`config.mk`:
```
export PLATFORM = asap7
export DESIGN_NAME = key_pulse_gen
export DESIGN_NICKNAME = d
export VERILOG_FILES = /design/src/rtl/key_pulse_gen.sv
export SDC_FILE = /design/constraint.sdc
export NUM_CORES = 1
export LEC_CHECK = 0
export ABC_AREA = 0
export BUFFER_PORTS_ARGS = -buffer_cell BUFx2_ASAP7_75t_R
export CORE_UTILIZATION = 56
export CORNER = WC
export DETAILED_ROUTE_END_ITERATION = 7
export PLACE_DENSITY_LB_ADDON = 0.3
export SLEW_MARGIN = 15
export SYNTH_ARGS = -nofsm -noshare
export SYNTH_HDL_FRONTEND = slang
export SYNTH_SLANG_ARGS = --single-unit
```
`constraint.sdc`:
```
# times in ps, capacitances in fF
create_clock -name clock -period 600 [get_ports clock]
set_input_delay 60 -clock clock [delete_from_list [all_inputs] [get_ports clock]]
set_output_delay 60 -clock clock [all_outputs]
set_load 5 [all_outputs]
```
`src/rtl/key_pulse_gen.sv`:
```
// key_pulse_gen
// Pushbutton conditioning for the hex counter enable. The raw active-low key
// is synchronised, debounced into a clean level, and turned into one-cycle
// enable pulses: one per accepted press, plus optional auto-repeat pulses
// while the key stays held.
//
// Ports
//   clock        system clock, rising edge
//   clear        asynchronous active-high reset
//   key_n        raw pushbutton, 0 = pressed, asynchronous to clock
//   repeat_en    1 = auto-repeat while the key is held
//   key_level    debounced key state, 1 = pressed (registered)
//   enable_pulse one-cycle pulse per press or repeat (registered)
module key_pulse_gen #(
  parameter int unsigned DEBOUNCE_CYCLES = 500000,
  parameter int unsigned REPEAT_DELAY    = 25000000,
  parameter int unsigned REPEAT_PERIOD   = 5000000
) (
  input  logic clock,
  input  logic clear,
  input  logic key_n,
  input  logic repeat_en,
  output logic key_level,
  output logic enable_pulse
);

  // Shared width for the debounce counter and the repeat timer; both count
  // up to at most (largest parameter - 1) and are cleared before wrapping.
  localparam int unsigned MAX_DR = (DEBOUNCE_CYCLES > REPEAT_DELAY) ?
                                   DEBOUNCE_CYCLES : REPEAT_DELAY;
  localparam int unsigned MAX_ALL = (MAX_DR > REPEAT_PERIOD) ?
                                    MAX_DR : REPEAT_PERIOD;
  localparam int unsigned CW = (MAX_ALL > 2) ? $clog2(MAX_ALL) : 1;

  localparam logic [CW-1:0] DB_LAST     = CW'(DEBOUNCE_CYCLES - 1);
  localparam logic [CW-1:0] DELAY_LAST  = CW'(REPEAT_DELAY - 1);
  localparam logic [CW-1:0] PERIOD_LAST = CW'(REPEAT_PERIOD - 1);
  localparam logic [CW-1:0] ONE         = CW'(1);

  typedef enum logic [1:0] {
    IDLE        = 2'd0,
    HELD_DELAY  = 2'd1,
    HELD_REPEAT = 2'd2
  } state_t;

  logic          sync_meta;
  logic          key_sync;
  logic [CW-1:0] db_count;
  state_t        state;
  logic [CW-1:0] timer;

  // Two-flop synchroniser on the inverted key so that 1 means pressed.
  always_ff @(posedge clock or posedge clear) begin
    if (clear) begin
      sync_meta <= 1'b0;
      key_sync  <= 1'b0;
    end else begin
      sync_meta <= ~key_n;
      key_sync  <= sync_meta;
    end
  end

  // Debounce: a level change is accepted only after DEBOUNCE_CYCLES
  // consecutive disagreeing samples; any agreeing sample restarts the count.
  always_ff @(posedge clock or posedge clear) begin
    if (clear) begin
      db_count  <= '0;
      key_level <= 1'b0;
    end else if (key_sync == key_level) begin
      db_count <= '0;
    end else if (db_count == DB_LAST) begin
      key_level <= ~key_level;
      db_count  <= '0;
    end else begin
      db_count <= db_count + ONE;
    end
  end

  // Press / auto-repeat FSM. Release is tested first in every held state so
  // it wins over a simultaneous timer expiry; releasing never pulses.
  always_ff @(posedge clock or posedge clear) begin
    if (clear) begin
      state        <= IDLE;
      timer        <= '0;
      enable_pulse <= 1'b0;
    end else begin
      enable_pulse <= 1'b0;
      case (state)
        IDLE: begin
          timer <= '0;
          if (key_level) begin
            enable_pulse <= 1'b1;
            state        <= HELD_DELAY;
          end
        end

        HELD_DELAY: begin
          if (!key_level) begin
            state <= IDLE;
            timer <= '0;
          end else if (!repeat_en) begin
            timer <= '0;
          end else if (timer == DELAY_LAST) begin
            enable_pulse <= 1'b1;
            state        <= HELD_REPEAT;
            timer        <= '0;
          end else begin
            timer <= timer + ONE;
          end
        end

        HELD_REPEAT: begin
          if (!key_level) begin
            state <= IDLE;
            timer <= '0;
          end else if (!repeat_en) begin
            // Re-arm the full initial delay when repeat is re-enabled.
            state <= HELD_DELAY;
            timer <= '0;
          end else if (timer == PERIOD_LAST) begin
            enable_pulse <= 1'b1;
            timer        <= '0;
          end else begin
            timer <= timer + ONE;
          end
        end

        default: begin
          state <= IDLE;
          timer <= '0;
        end
      endcase
    end
  end

endmodule

```
-- Yosys cells after proc, flatten, opt, wreduce, memory -nomap -nowiden
Index checks and enable logic that the tools add are counted.
- add/sub/neg operators: 2
- multiply operators: 0
- div/mod/pow operators: 0
- magnitude comparators: 0
- eq/ne operators: 10
- shifts and indexed selects: 0
- mux-type cells: 24
- bitwise logic cells: 3
- reduce and logical (&&, ||, !) cells: 3
- operators by type and width (cell ; number):
    $mux W25 ; 8
    $add A25 B1 Y25 const B ; 2
    $pmux W25 S2 ; 1
    $eq A25 B19 Y1 const B ; 1
    $eq A25 B23 Y1 const B ; 1
    $eq A25 B25 Y1 const B ; 1
    $mux W2 ; 6
    $ne A3 B3 Y1 const B ; 3
    $mux W1 ; 7
    $pmux W2 S3 ; 1
    $reduce_and A4 Y1 ; 1
    $not A1 Y1 ; 3
    $pmux W1 S3 ; 1
    $eq A2 B1 Y1 const B ; 1
    $eq A2 B2 Y1 const B ; 1
    $logic_not A2 Y1 ; 1
    $ne A2 B2 Y1 const B ; 1
    $reduce_and A2 Y1 ; 1
    $eq A1 B1 Y1 ; 1
- bits in registers: 56
- latch bits: 0
- RAM bits: 0
- memory bits (read-only): 0
- bits of input ports: 4
- memories: 0

-- Logic depth before layout (Yosys ltp)
Gate-level depths: netlist (run 1).
- depth after elaboration: 5
- mapped depth: 8

-- Worst setup path before layout (run 1)
No wires, ideal clock.
- path type: register to register
- from: reg timer[0]
- to: reg timer[24]
- arrival: 453.7 ps
- required time: 565.9 ps
- setup slack: 112.2 ps
- stages on the path, launching flop included: 8
- buffers on the path: 2
- cells stage by stage: DFFASRHQNx1 -> OR5x1 -> BUFx3 -> OR3x1 -> BUFx6f -> OR4x1 -> XOR2x2 -> OA21x2
- word-level cells in the longest chain between the ends: 5
- elaborated cells between the ends (all ways): 10
- classes of those cells: add/sub (1); eq/ne (2); mux (7)
- ends and longest elaborated chain (what ; line ; RTL):
    from (decl) ; 50 ; logic [CW-1:0] timer;
    from (signal assigned) ; 108 ; timer <= timer + ONE;
    from (signal assigned) ; 124 ; timer <= timer + ONE;
    $add A25 B1 Y25, or another cell as far along ; 108, 124 ;
    $mux W25 (on tied branches) ; 120, 103 ;
    $mux W25 (on tied branches) ; 116, 101 ;
    $mux W25 (on tied branches) ; 113, 98 ;
    $pmux W25 S2 * ; 88 ; case (state)
Every way passes the cells marked *; elsewhere a longest branch is shown, timed or not.
A chain may end at the register's enable or synchronous reset.

-- Final worst setup path (run 1)
- from: reg db_count[0]
- to: reg db_count[20]
- word-level cells in the longest chain between the ends: 3
- elaborated cells between the ends (all ways): 4
- classes of those cells: add/sub (1); eq/ne (1); mux (2)
- ends and longest elaborated chain (what ; line ; RTL):
    from (decl) ; 48 ; logic [CW-1:0] db_count;
    from (signal assigned) ; 75 ; db_count <= db_count + ONE;
    $add A25 B1 Y25 / $eq A25 B19 Y1 (equally long branches) ; 75, 71 ;
    $mux W25 * ; 71 ; end else if (db_count == DB_LAST) begin
    $mux W25 * ; 69 ; end else if (key_sync == key_level) begin
Marks and branches as above.

==> results of run 1 <==
[worst paths after layout]
kind / startpoint / to / depth (start not counted)
max in group asynchronous: clear / sync_meta / 3
worst max register to register: db_count[0] / db_count[20] / 5
worst max-delay path: db_count[0] / db_count[20] / 5
worst min register to register: sync_meta / key_sync / 1
min in group asynchronous: clear / state[0] / 2
worst min-delay path: repeat_en / state[1] / 3
[registers in the layout, indices dropped and copies added (netlist names)]
name,cells
sync_meta,1
timer,25
enable_pulse,1
db_count,25
state,2
key_sync,1
key_level,1
[cells by family after synthesis]
| kind of cell | Yosys count | synth area share [%] |
|---|---|---|
| simple gates | 118 | 25.3 |
| flops | 56 | 48.9 |
| compound gates | 53 | 13.9 |
| buf+inv | 44 | 6.68 |
| xor+xnor | 14 | 5.20 |
| other cells | 1 | 0.101 |
[cell type report]
class / instances / area share [%]
Sequential cell: 56 / 45.2
Timing Repair Buffer: 9 / 1.43
Inverter: 18 / 1.71
Clock inverter: 1 / 0.155
Tie cell: 56 / 5.21
Multi-Input combinational cell: 185 / 41.0
Tap cell: 64 / 3.97
Clock buffer: 7 / 1.37
[worst max-delay path: cells and delay by family (launching register included)]
family           cells  cell delay, ps
AND/OR/NAND/NOR      4             371
flip-flops           1             132
AO/OA/AOI/OAI        1              20
[stage by stage]
step                      total power [mW]  cell area (um2)  util, %  hold slack, ps
after floorplan                     0.0560             45.8        -            47.5
final                               0.0954             47.0     62.2            3.92
after global routing                0.0989             47.0     62.2           0.922
after CTS                           0.0961             47.0     62.2            2.44
after global placement              0.0569             46.1     61.0            68.4
after detailed placement            0.0569             46.1     61.0            69.3
[power by group through the flow]
stage               registers (mW)  logic [mW]  clock network [mW]
global placement            0.0504     0.00648                   0
CTS                         0.0487     0.00669              0.0407
finish                      0.0487     0.00674              0.0400
global route                0.0488     0.00731              0.0428
detailed placement          0.0504     0.00651                   0
floorplan                   0.0504     0.00561                   0
[per-layer routing]
metal	vias to the layer above	routed length, um	global-route usage [%]
M7	-	0	0
M6	0	0	0
M5	0	8	1.67
M4	9	53	1.78
M3	139	334	14.4
M2	1593	268	18.5
M1	1028	-	-
[placed cells by master (no fill, tap or decap), types with 8 or more instances in the layout]
cell          n
BUFx2        14
OR2x2         8
TIEHIx1      56
OR4x1        17
OR3x1        26
OA21x2       15
INVx1        17
XOR2x2       11
OAI21x1      15
NAND2x1      22
OA211x2      15
AND3x1       20
DFFASRHQNx1  56
[what timing repair did]
item                      4_1_cts  5_1_grt
hold endpoints to repair        1        0
resized for setup               0        0
hold buffers                    2        0
==> impl_metrics.yaml, run 1 <==
global_routing:
  grt.overflow.total: 0
  grtUsageTotal_pct: 7.38
  grt_max_degree: 38
  grt_pass1_wl_um: 1100
  first_global_vias: 2465
floorplan:
  ioPinCount: 6
  die_x_um: 10.8
  fp.dieArea_um2: 117
  row_count: 32
  die_h_um: 10.8
  start_util_pct: 57.5
  core-area_um2: 75.6
flow_run:
  maxCapViolCount: 0
routing:
  drt_iter0_markers: 121
  first_pass_iters: 3
  via_count: 2769
  routed_wl_um: 665
  via_per_inst: 6.99
  wire_per_inst_um: 1.68
  drc: 0
  ant_nets: 0
clock_network:
  cts_buffer_depth: 2
  cts_setup_buffers: 0
  numClockSinks: 56
  cts-root-buf: "BUFx2"
  numCtsBuffers: 5
  clk_latency_ps: 88
  path_clk_slew_ps: 75
  h-tree-depth: 2
  cts_tree: "done"
timing:
  relSlewSlack_pct: 23.1
  fin_crit_ps: 553
  finalHoldViolCount: 0
  skew_ps: 11.5
  grt_setup_unrepaired: "no"
  worst_slack_ps: 47.3
  setup_viol: 0
  drv_slew: 0
  worst_pin_slew_ps: 246
  timing.final.crit_share_pct: 92.1
  max_freq_mhz: 1810
  fin_setup_tns_ps: 0
cells_and_area:
  antenna_cells: 0
  area_growth_syn_to_layout_pct: 8.19
  drive_above_1_share_pct: 23.2
  fillers: 366
  regArea_um2: 21.2
  final_cells: 396
  multi_input_area_um2: 19.3
  layout.nets: 335
power_and_ir_drop:
  combPwrFrac_pct: 7.1
  peakVddDrop_mv: 0.763
  swShare_pct: 32.8
  power_switching_mw: 0.0313
  power_frac_seq_pct: 51.1
  internal_power_mw: 0.0637
  p_leak_nw: 455
  power_density_mw_per_mm2: 2030
  pwr-share-clk_pct: 41.9
worst_setup_path:
  r2r_slack_ps: 47
  crit_arrival_ps: 615
  criticalPathCategory: "reg -> reg"
  cpPeakStageDelay_ps: 132
  crit_slowest_cell: "DFFASRHQNx1"
  cp-start-kind: "flop"
  critical_path_required_ps: 662
  path_cells: "OR5x1 -> OR4x1 -> OR3x1 -> OR3x1 -> AOI21x1"
  critPathMostFrequentCell: "OR3x1"
  path_max_fanout: 11
  endpoint_kind: "flop"
synth:
  ys_async_sr_fraction_pct: 100
  synth.top_cells.by_area: "DFFASRHQNx1, OR3x1, NAND2x1, XOR2x2, AND3x1"
  yosysWarningCount: 1
  synthDistinctLibCells: 29
  synth.most_common_cell: "DFFASRHQNx1"
  seq_area_frac_synth_pct: 48.9
  synth_area_um2: 43.4
  synth_cells: 286
  synth_top_cell_by_area: "DFFASRHQNx1"
  ys_ff_latch: 56
  synth_ff_type: "DFFASRHQNx1"
  syn_area_per_cell_um2: 0.152
  synth_top_area_share_pct: 48.9
  synth_commonest_cells: "DFFASRHQNx1, OR3x1, NAND2x1, AND3x1, BUFx2"
placed_design:
  gp_congestion: 0.549
  dpl.hpwl_um: 461
  pre_cts_ws_ps: 61.7
  dp_cells: 386
  io_buffers: 5
worst_hold_path:
  hold_class: "in -> reg"
outcome:
  status: "finished, final reports clean"
Note: power is estimated with default switching activity, not from simulation.
==> run 2, diff against run 1 <==
--- a/config.mk
+++ b/config.mk
@@ -7,8 +7,9 @@
 export LEC_CHECK = 0
 export ABC_AREA = 0
 export BUFFER_PORTS_ARGS = -buffer_cell BUFx2_ASAP7_75t_R
-export CORE_UTILIZATION = 56
+export CORE_UTILIZATION = 50
 export CORNER = WC
+export CTS_CLUSTER_DIAMETER = 15
 export DETAILED_ROUTE_END_ITERATION = 7
 export PLACE_DENSITY_LB_ADDON = 0.3
 export SLEW_MARGIN = 15
==> run 2 against run 1 <==
  * Largest power group unchanged
  * Clock power decreased by 7.5%
  * Maximum frequency shrank 0.33%
  * Count of clock-buffer cells in the layout decreased by 1
  * Combinational power grew 3.1%
  * Total power shrank 2.9%
  * Non-clock buffer count grew 2
  * Worst setup slack got worse by 1.8 ps
==> impl_metrics.yaml, run 2 (synthesis gave the netlist of run 1 again) <==
outcome:
  status: "finished, final reports clean"
global_routing:
  grt_pass1_wl_um: 1110
  first_global_vias: 2454
  grt_max_degree: 38
  grtUsageTotal_pct: 6.63
  grt.overflow.total: 0
worst_setup_path:
  criticalPathCategory: "reg -> reg"
  cp-start-kind: "flop"
  cpPeakStageDelay_ps: 133
  path_cells: "OR5x1 -> OR4x1 -> OR3x1 -> OR3x1 -> AOI21x1"
  critPathMostFrequentCell: "OR3x1"
  crit_family: "simple AND/OR/NAND/NOR gates"
  path_max_fanout: 11
  critical_path_required_ps: 662
  endpoint_kind: "flop"
  crit_arrival_ps: 616
  path_buf_inv: 0
  crit_slowest_cell: "DFFASRHQNx1"
routing:
  drc: 0
  first_pass_iters: 3
  wire_per_inst_um: 1.65
  routed_wl_um: 663
  drt_iter0_markers: 141
  via_per_inst: 6.81
  via_count: 2737
  ant_nets: 0
cells_and_area:
  regArea_um2: 21.2
  drive_above_1_share_pct: 23.7
  multi_input_area_um2: 19.3
  final_area_um2: 47.2
  layout_common_cells: "DFFASRHQNx1, TIEHIx1, OR3x1"
  antenna_cells: 0
  top_regs: "db_count (25), timer (25), state (2)"
  area_growth_syn_to_layout_pct: 8.59
  fillers: 443
  layout.nets: 337
timing:
  fin_setup_tns_ps: 0
  grt_setup_unrepaired: "no"
  max_freq_mhz: 1800
  relSlewSlack_pct: 23.2
  timing.final.crit_share_pct: 92.4
  drv_slew: 0
  fin_crit_ps: 554
  skew_ps: 11.1
  hold_ws_ps: 17.2
  worst_pin_slew_ps: 246
  setup_viol: 0
  finalHoldViolCount: 0
power_and_ir_drop:
  peakVddDrop_mv: 1.04
  power_density_mw_per_mm2: 1960
  p_leak_nw: 455
  power.total_mw: 0.0927
clock_network:
  clk_latency_ps: 90
  h-tree-depth: 2
  numCtsBuffers: 5
  cts_buffer_depth: 2
  cts_resized: 0
  path_clk_slew_ps: 78
  cts_setup_buffers: 0
  cts_hold_buf: 3
  cts_tree: "done"
  cts-root-buf: "BUFx2"
  numClockSinks: 56
flow_run:
  maxCapViolCount: 0
floorplan:
  start_util_pct: 50.9
  ioPinCount: 6
  row_count: 34
  core-area_um2: 85.3
  die_x_um: 11.3
  die_h_um: 11.3
  fp.dieArea_um2: 128
worst_hold_path:
  hold_class: "in -> async"
placed_design:
  io_buffers: 5
  gp_congestion: 0.521
  dpl_cell_area_um2: 46.2
  dpl.hpwl_um: 463
## run 2: cell type report
| cell class | instances | area share, % |
|---|---|---|
| tie cells | 56 | 5.19 |
| clock inverters | 2 | 0.402 |
| repair buffers | 11 | 1.73 |
| flip-flops and latches | 56 | 45.0 |
| clock buffers | 6 | 0.927 |
| inverters | 18 | 1.70 |
| well taps | 68 | 4.20 |
| multi-input cells | 185 | 40.8 |
## run 2: report_power, final
part           leakage, nW  internal (mW)  switching (mW)
Combinational          344        0.00165         0.00495
Sequential             102         0.0481        0.000565
Clock                 8.84        0.00976          0.0272
## run 2: final timing paths
check	start	endpoint	slack, ps	cells after the start
setup reg to reg	db_count[0]	db_count[20]	46	5
hold / removal	clear	db_count[0]	17	2
hold reg to reg	sync_meta	key_sync	65	1
max in group asynchronous	clear	timer[22]	414	3
min in group clock	repeat_en	state[1]	26	4
setup / recovery	db_count[0]	db_count[20]	46	5
## run 2: metal layers
metal | vias up | routed length (um) | track usage (%)
M3 | 113 | 330 | 13.0
M7 | - | 0 | 0
M6 | 0 | 0 | 0
M5 | 0 | 7 | 1.30
M2 | 1581 | 276 | 16.6
M4 | 11 | 48 | 1.67
M1 | 1032 | - | -
## run 2: per-stage QoR
step,worst slack (ps),std cells,utilization (%)
finish,45.5,402,55.3
global route,31.7,402,55.3
CTS,49.1,401,55.2
detailed placement,61.4,390,54.2
global placement,69.5,390,54.2
floorplan,112,341,-
==> run 3, diff against run 2 <==
--- a/config.mk
+++ b/config.mk
@@ -7,7 +7,7 @@
 export LEC_CHECK = 0
 export ABC_AREA = 0
 export BUFFER_PORTS_ARGS = -buffer_cell BUFx2_ASAP7_75t_R
-export CORE_UTILIZATION = 50
+export CORE_UTILIZATION = 62
 export CORNER = WC
 export CTS_CLUSTER_DIAMETER = 15
 export DETAILED_ROUTE_END_ITERATION = 7
==> run 3 against run 2 <==
  * Combinational power shrank 0.7%
  * Count of clock-buffer cells in the layout is the same
  * Worst setup slack gained 23 ps
  * Maximum frequency grew 4.3%
  * Global-route usage grew 1.1 points
  * First-iteration DRC count shrank 1.4%
  * Register-to-register slack gained 23 ps
  * Cell area shrank 0.65%
  * Critical path type unchanged
  * Largest cell class unchanged
  * Largest power group unchanged
  * Highest routed layer unchanged
==> impl_metrics.yaml, run 3 (synthesis gave the netlist of run 1 again) <==
worst_setup_path:
  crit_arrival_ps: 596
  criticalPathCategory: "reg -> reg"
  endpoint_kind: "flop"
  path_max_fanout: 12
  cp-start-kind: "flop"
  r2r_slack_ps: 69
  critical_path_required_ps: 664
power_and_ir_drop:
  power.total_mw: 0.0924
  peakVddDrop_mv: 1.05
  p_leak_nw: 454
  power_density_mw_per_mm2: 1970
cells_and_area:
  antenna_cells: 0
  layout_common_cells: "DFFASRHQNx1, TIEHIx1, OR3x1"
  drive_above_1_share_pct: 23.4
  area_growth_syn_to_layout_pct: 7.89
  utilization_pct: 69.6
  fillers: 355
  layout.nets: 336
  top_regs: "db_count (25), timer (25), state (2)"
routing:
  first_pass_iters: 4
  ant_nets: 0
  wire_per_inst_um: 1.70
  drt_iter0_markers: 139
  via_per_inst: 7.08
  via_count: 2782
  routed_wl_um: 670
  drc: 0
placed_design:
  gp_congestion: 0.549
  dpl.hpwl_um: 483
  pre_cts_ws_ps: 82.1
  io_buffers: 5
global_routing:
  first_global_vias: 2447
  grt_pass1_wl_um: 1120
  grt.overflow.total: 0
  grtUsageTotal_pct: 7.77
  grt_max_degree: 30
timing:
  worst_pin_slew_ps: 192
  max_freq_mhz: 1880
  setup_viol: 0
  fin_setup_tns_ps: 0
  relSlewSlack_pct: 39.9
  drv_slew: 0
  grt_setup_unrepaired: "no"
  fin_crit_ps: 531
  timing.final.crit_share_pct: 88.6
  skew_ps: 12.5
  finalHoldViolCount: 0
  worst_slack_ps: 68.5
clock_network:
  cts_tree: "done"
  cts_hold_buf: 2
  cts_resized: 0
  numCtsBuffers: 5
  clk_latency_ps: 89
  path_clk_slew_ps: 77
  cts-root-buf: "BUFx2"
  h-tree-depth: 2
  cts_buffer_depth: 2
  cts_setup_buffers: 0
  numClockSinks: 56
flow_run:
  maxCapViolCount: 0
floorplan:
  start_util_pct: 64.5
  ioPinCount: 6
  row_count: 30
  fp.dieArea_um2: 108
  core-area_um2: 67.4
  die_x_um: 10.4
  die_h_um: 10.4
outcome:
  status: "finished, final reports clean"
worst_hold_path:
  hold_class: "in -> async"
==> run 3: metal layers <==
metal / routed length [um] / global-route usage, % / part of all wire (%) / vias up
M4: 61 / 1.56 / 9.1 / 12
M5: 11 / 1.66 / 1.6 / 0
M2: 257 / 19.9 / 38 / 1580
M1: - / - / - / 1030
M7: 0 / 0 / 0 / -
M6: 0 / 0 / 0 / 0
M3: 339 / 15.0 / 51 / 160
==> run 3: report_power, final <==
group	internal [mW]	switching, mW	total [mW]
clock network	0.00981	0.0270	0.0368
registers	0.0481	0.000569	0.0487
logic	0.00159	0.00497	0.00690
==> run 3: cell type report <==
type                    instances  area [um2]  area share [%]
clock buffers                   6       0.437           0.933
clock inverters                 2       0.190           0.404
inverters                      18       0.802            1.71
multi-input cells             185        19.3            41.1
flip-flops and latches         56        21.2            45.3
well taps                      60        1.75            3.73
tie cells                      56        2.45            5.23
repair buffers                 10       0.744            1.59
==> run 3: worst paths after layout <==
| check | start | to | depth (start not counted) |
|---|---|---|---|
| max in group asynchronous | clear | timer[5] | 3 |
| worst max-delay path | timer[0] | timer[24] | 5 |
| min in group clock | key_n | sync_meta | 4 |
| worst max register to register | timer[0] | timer[24] | 5 |
| worst min-delay path | clear | state[1] | 2 |
| worst min register to register | sync_meta | key_sync | 1 |
==> run 3: per-stage QoR <==
step | hold WS (ps) | cells | area [um2]
2_1_floorplan | 47.5 | 341 | 45.8
3_3_place_gp | 67.3 | 382 | 46.0
3_5_place_dp | 70.3 | 382 | 46.0
4_1_cts | 0.102 | 392 | 46.8
5_1_grt | 1.33 | 393 | 46.9
6_report | 6.20 | 393 | 46.9
==> run 3: worst max-delay path, stage by stage (launching register included) <==
cell,delay [ps]
DFFASRHQNx1,131
OR5x1,108
OR3x1,103
OR4x1,80
XOR2x2,55
OA21x2,30
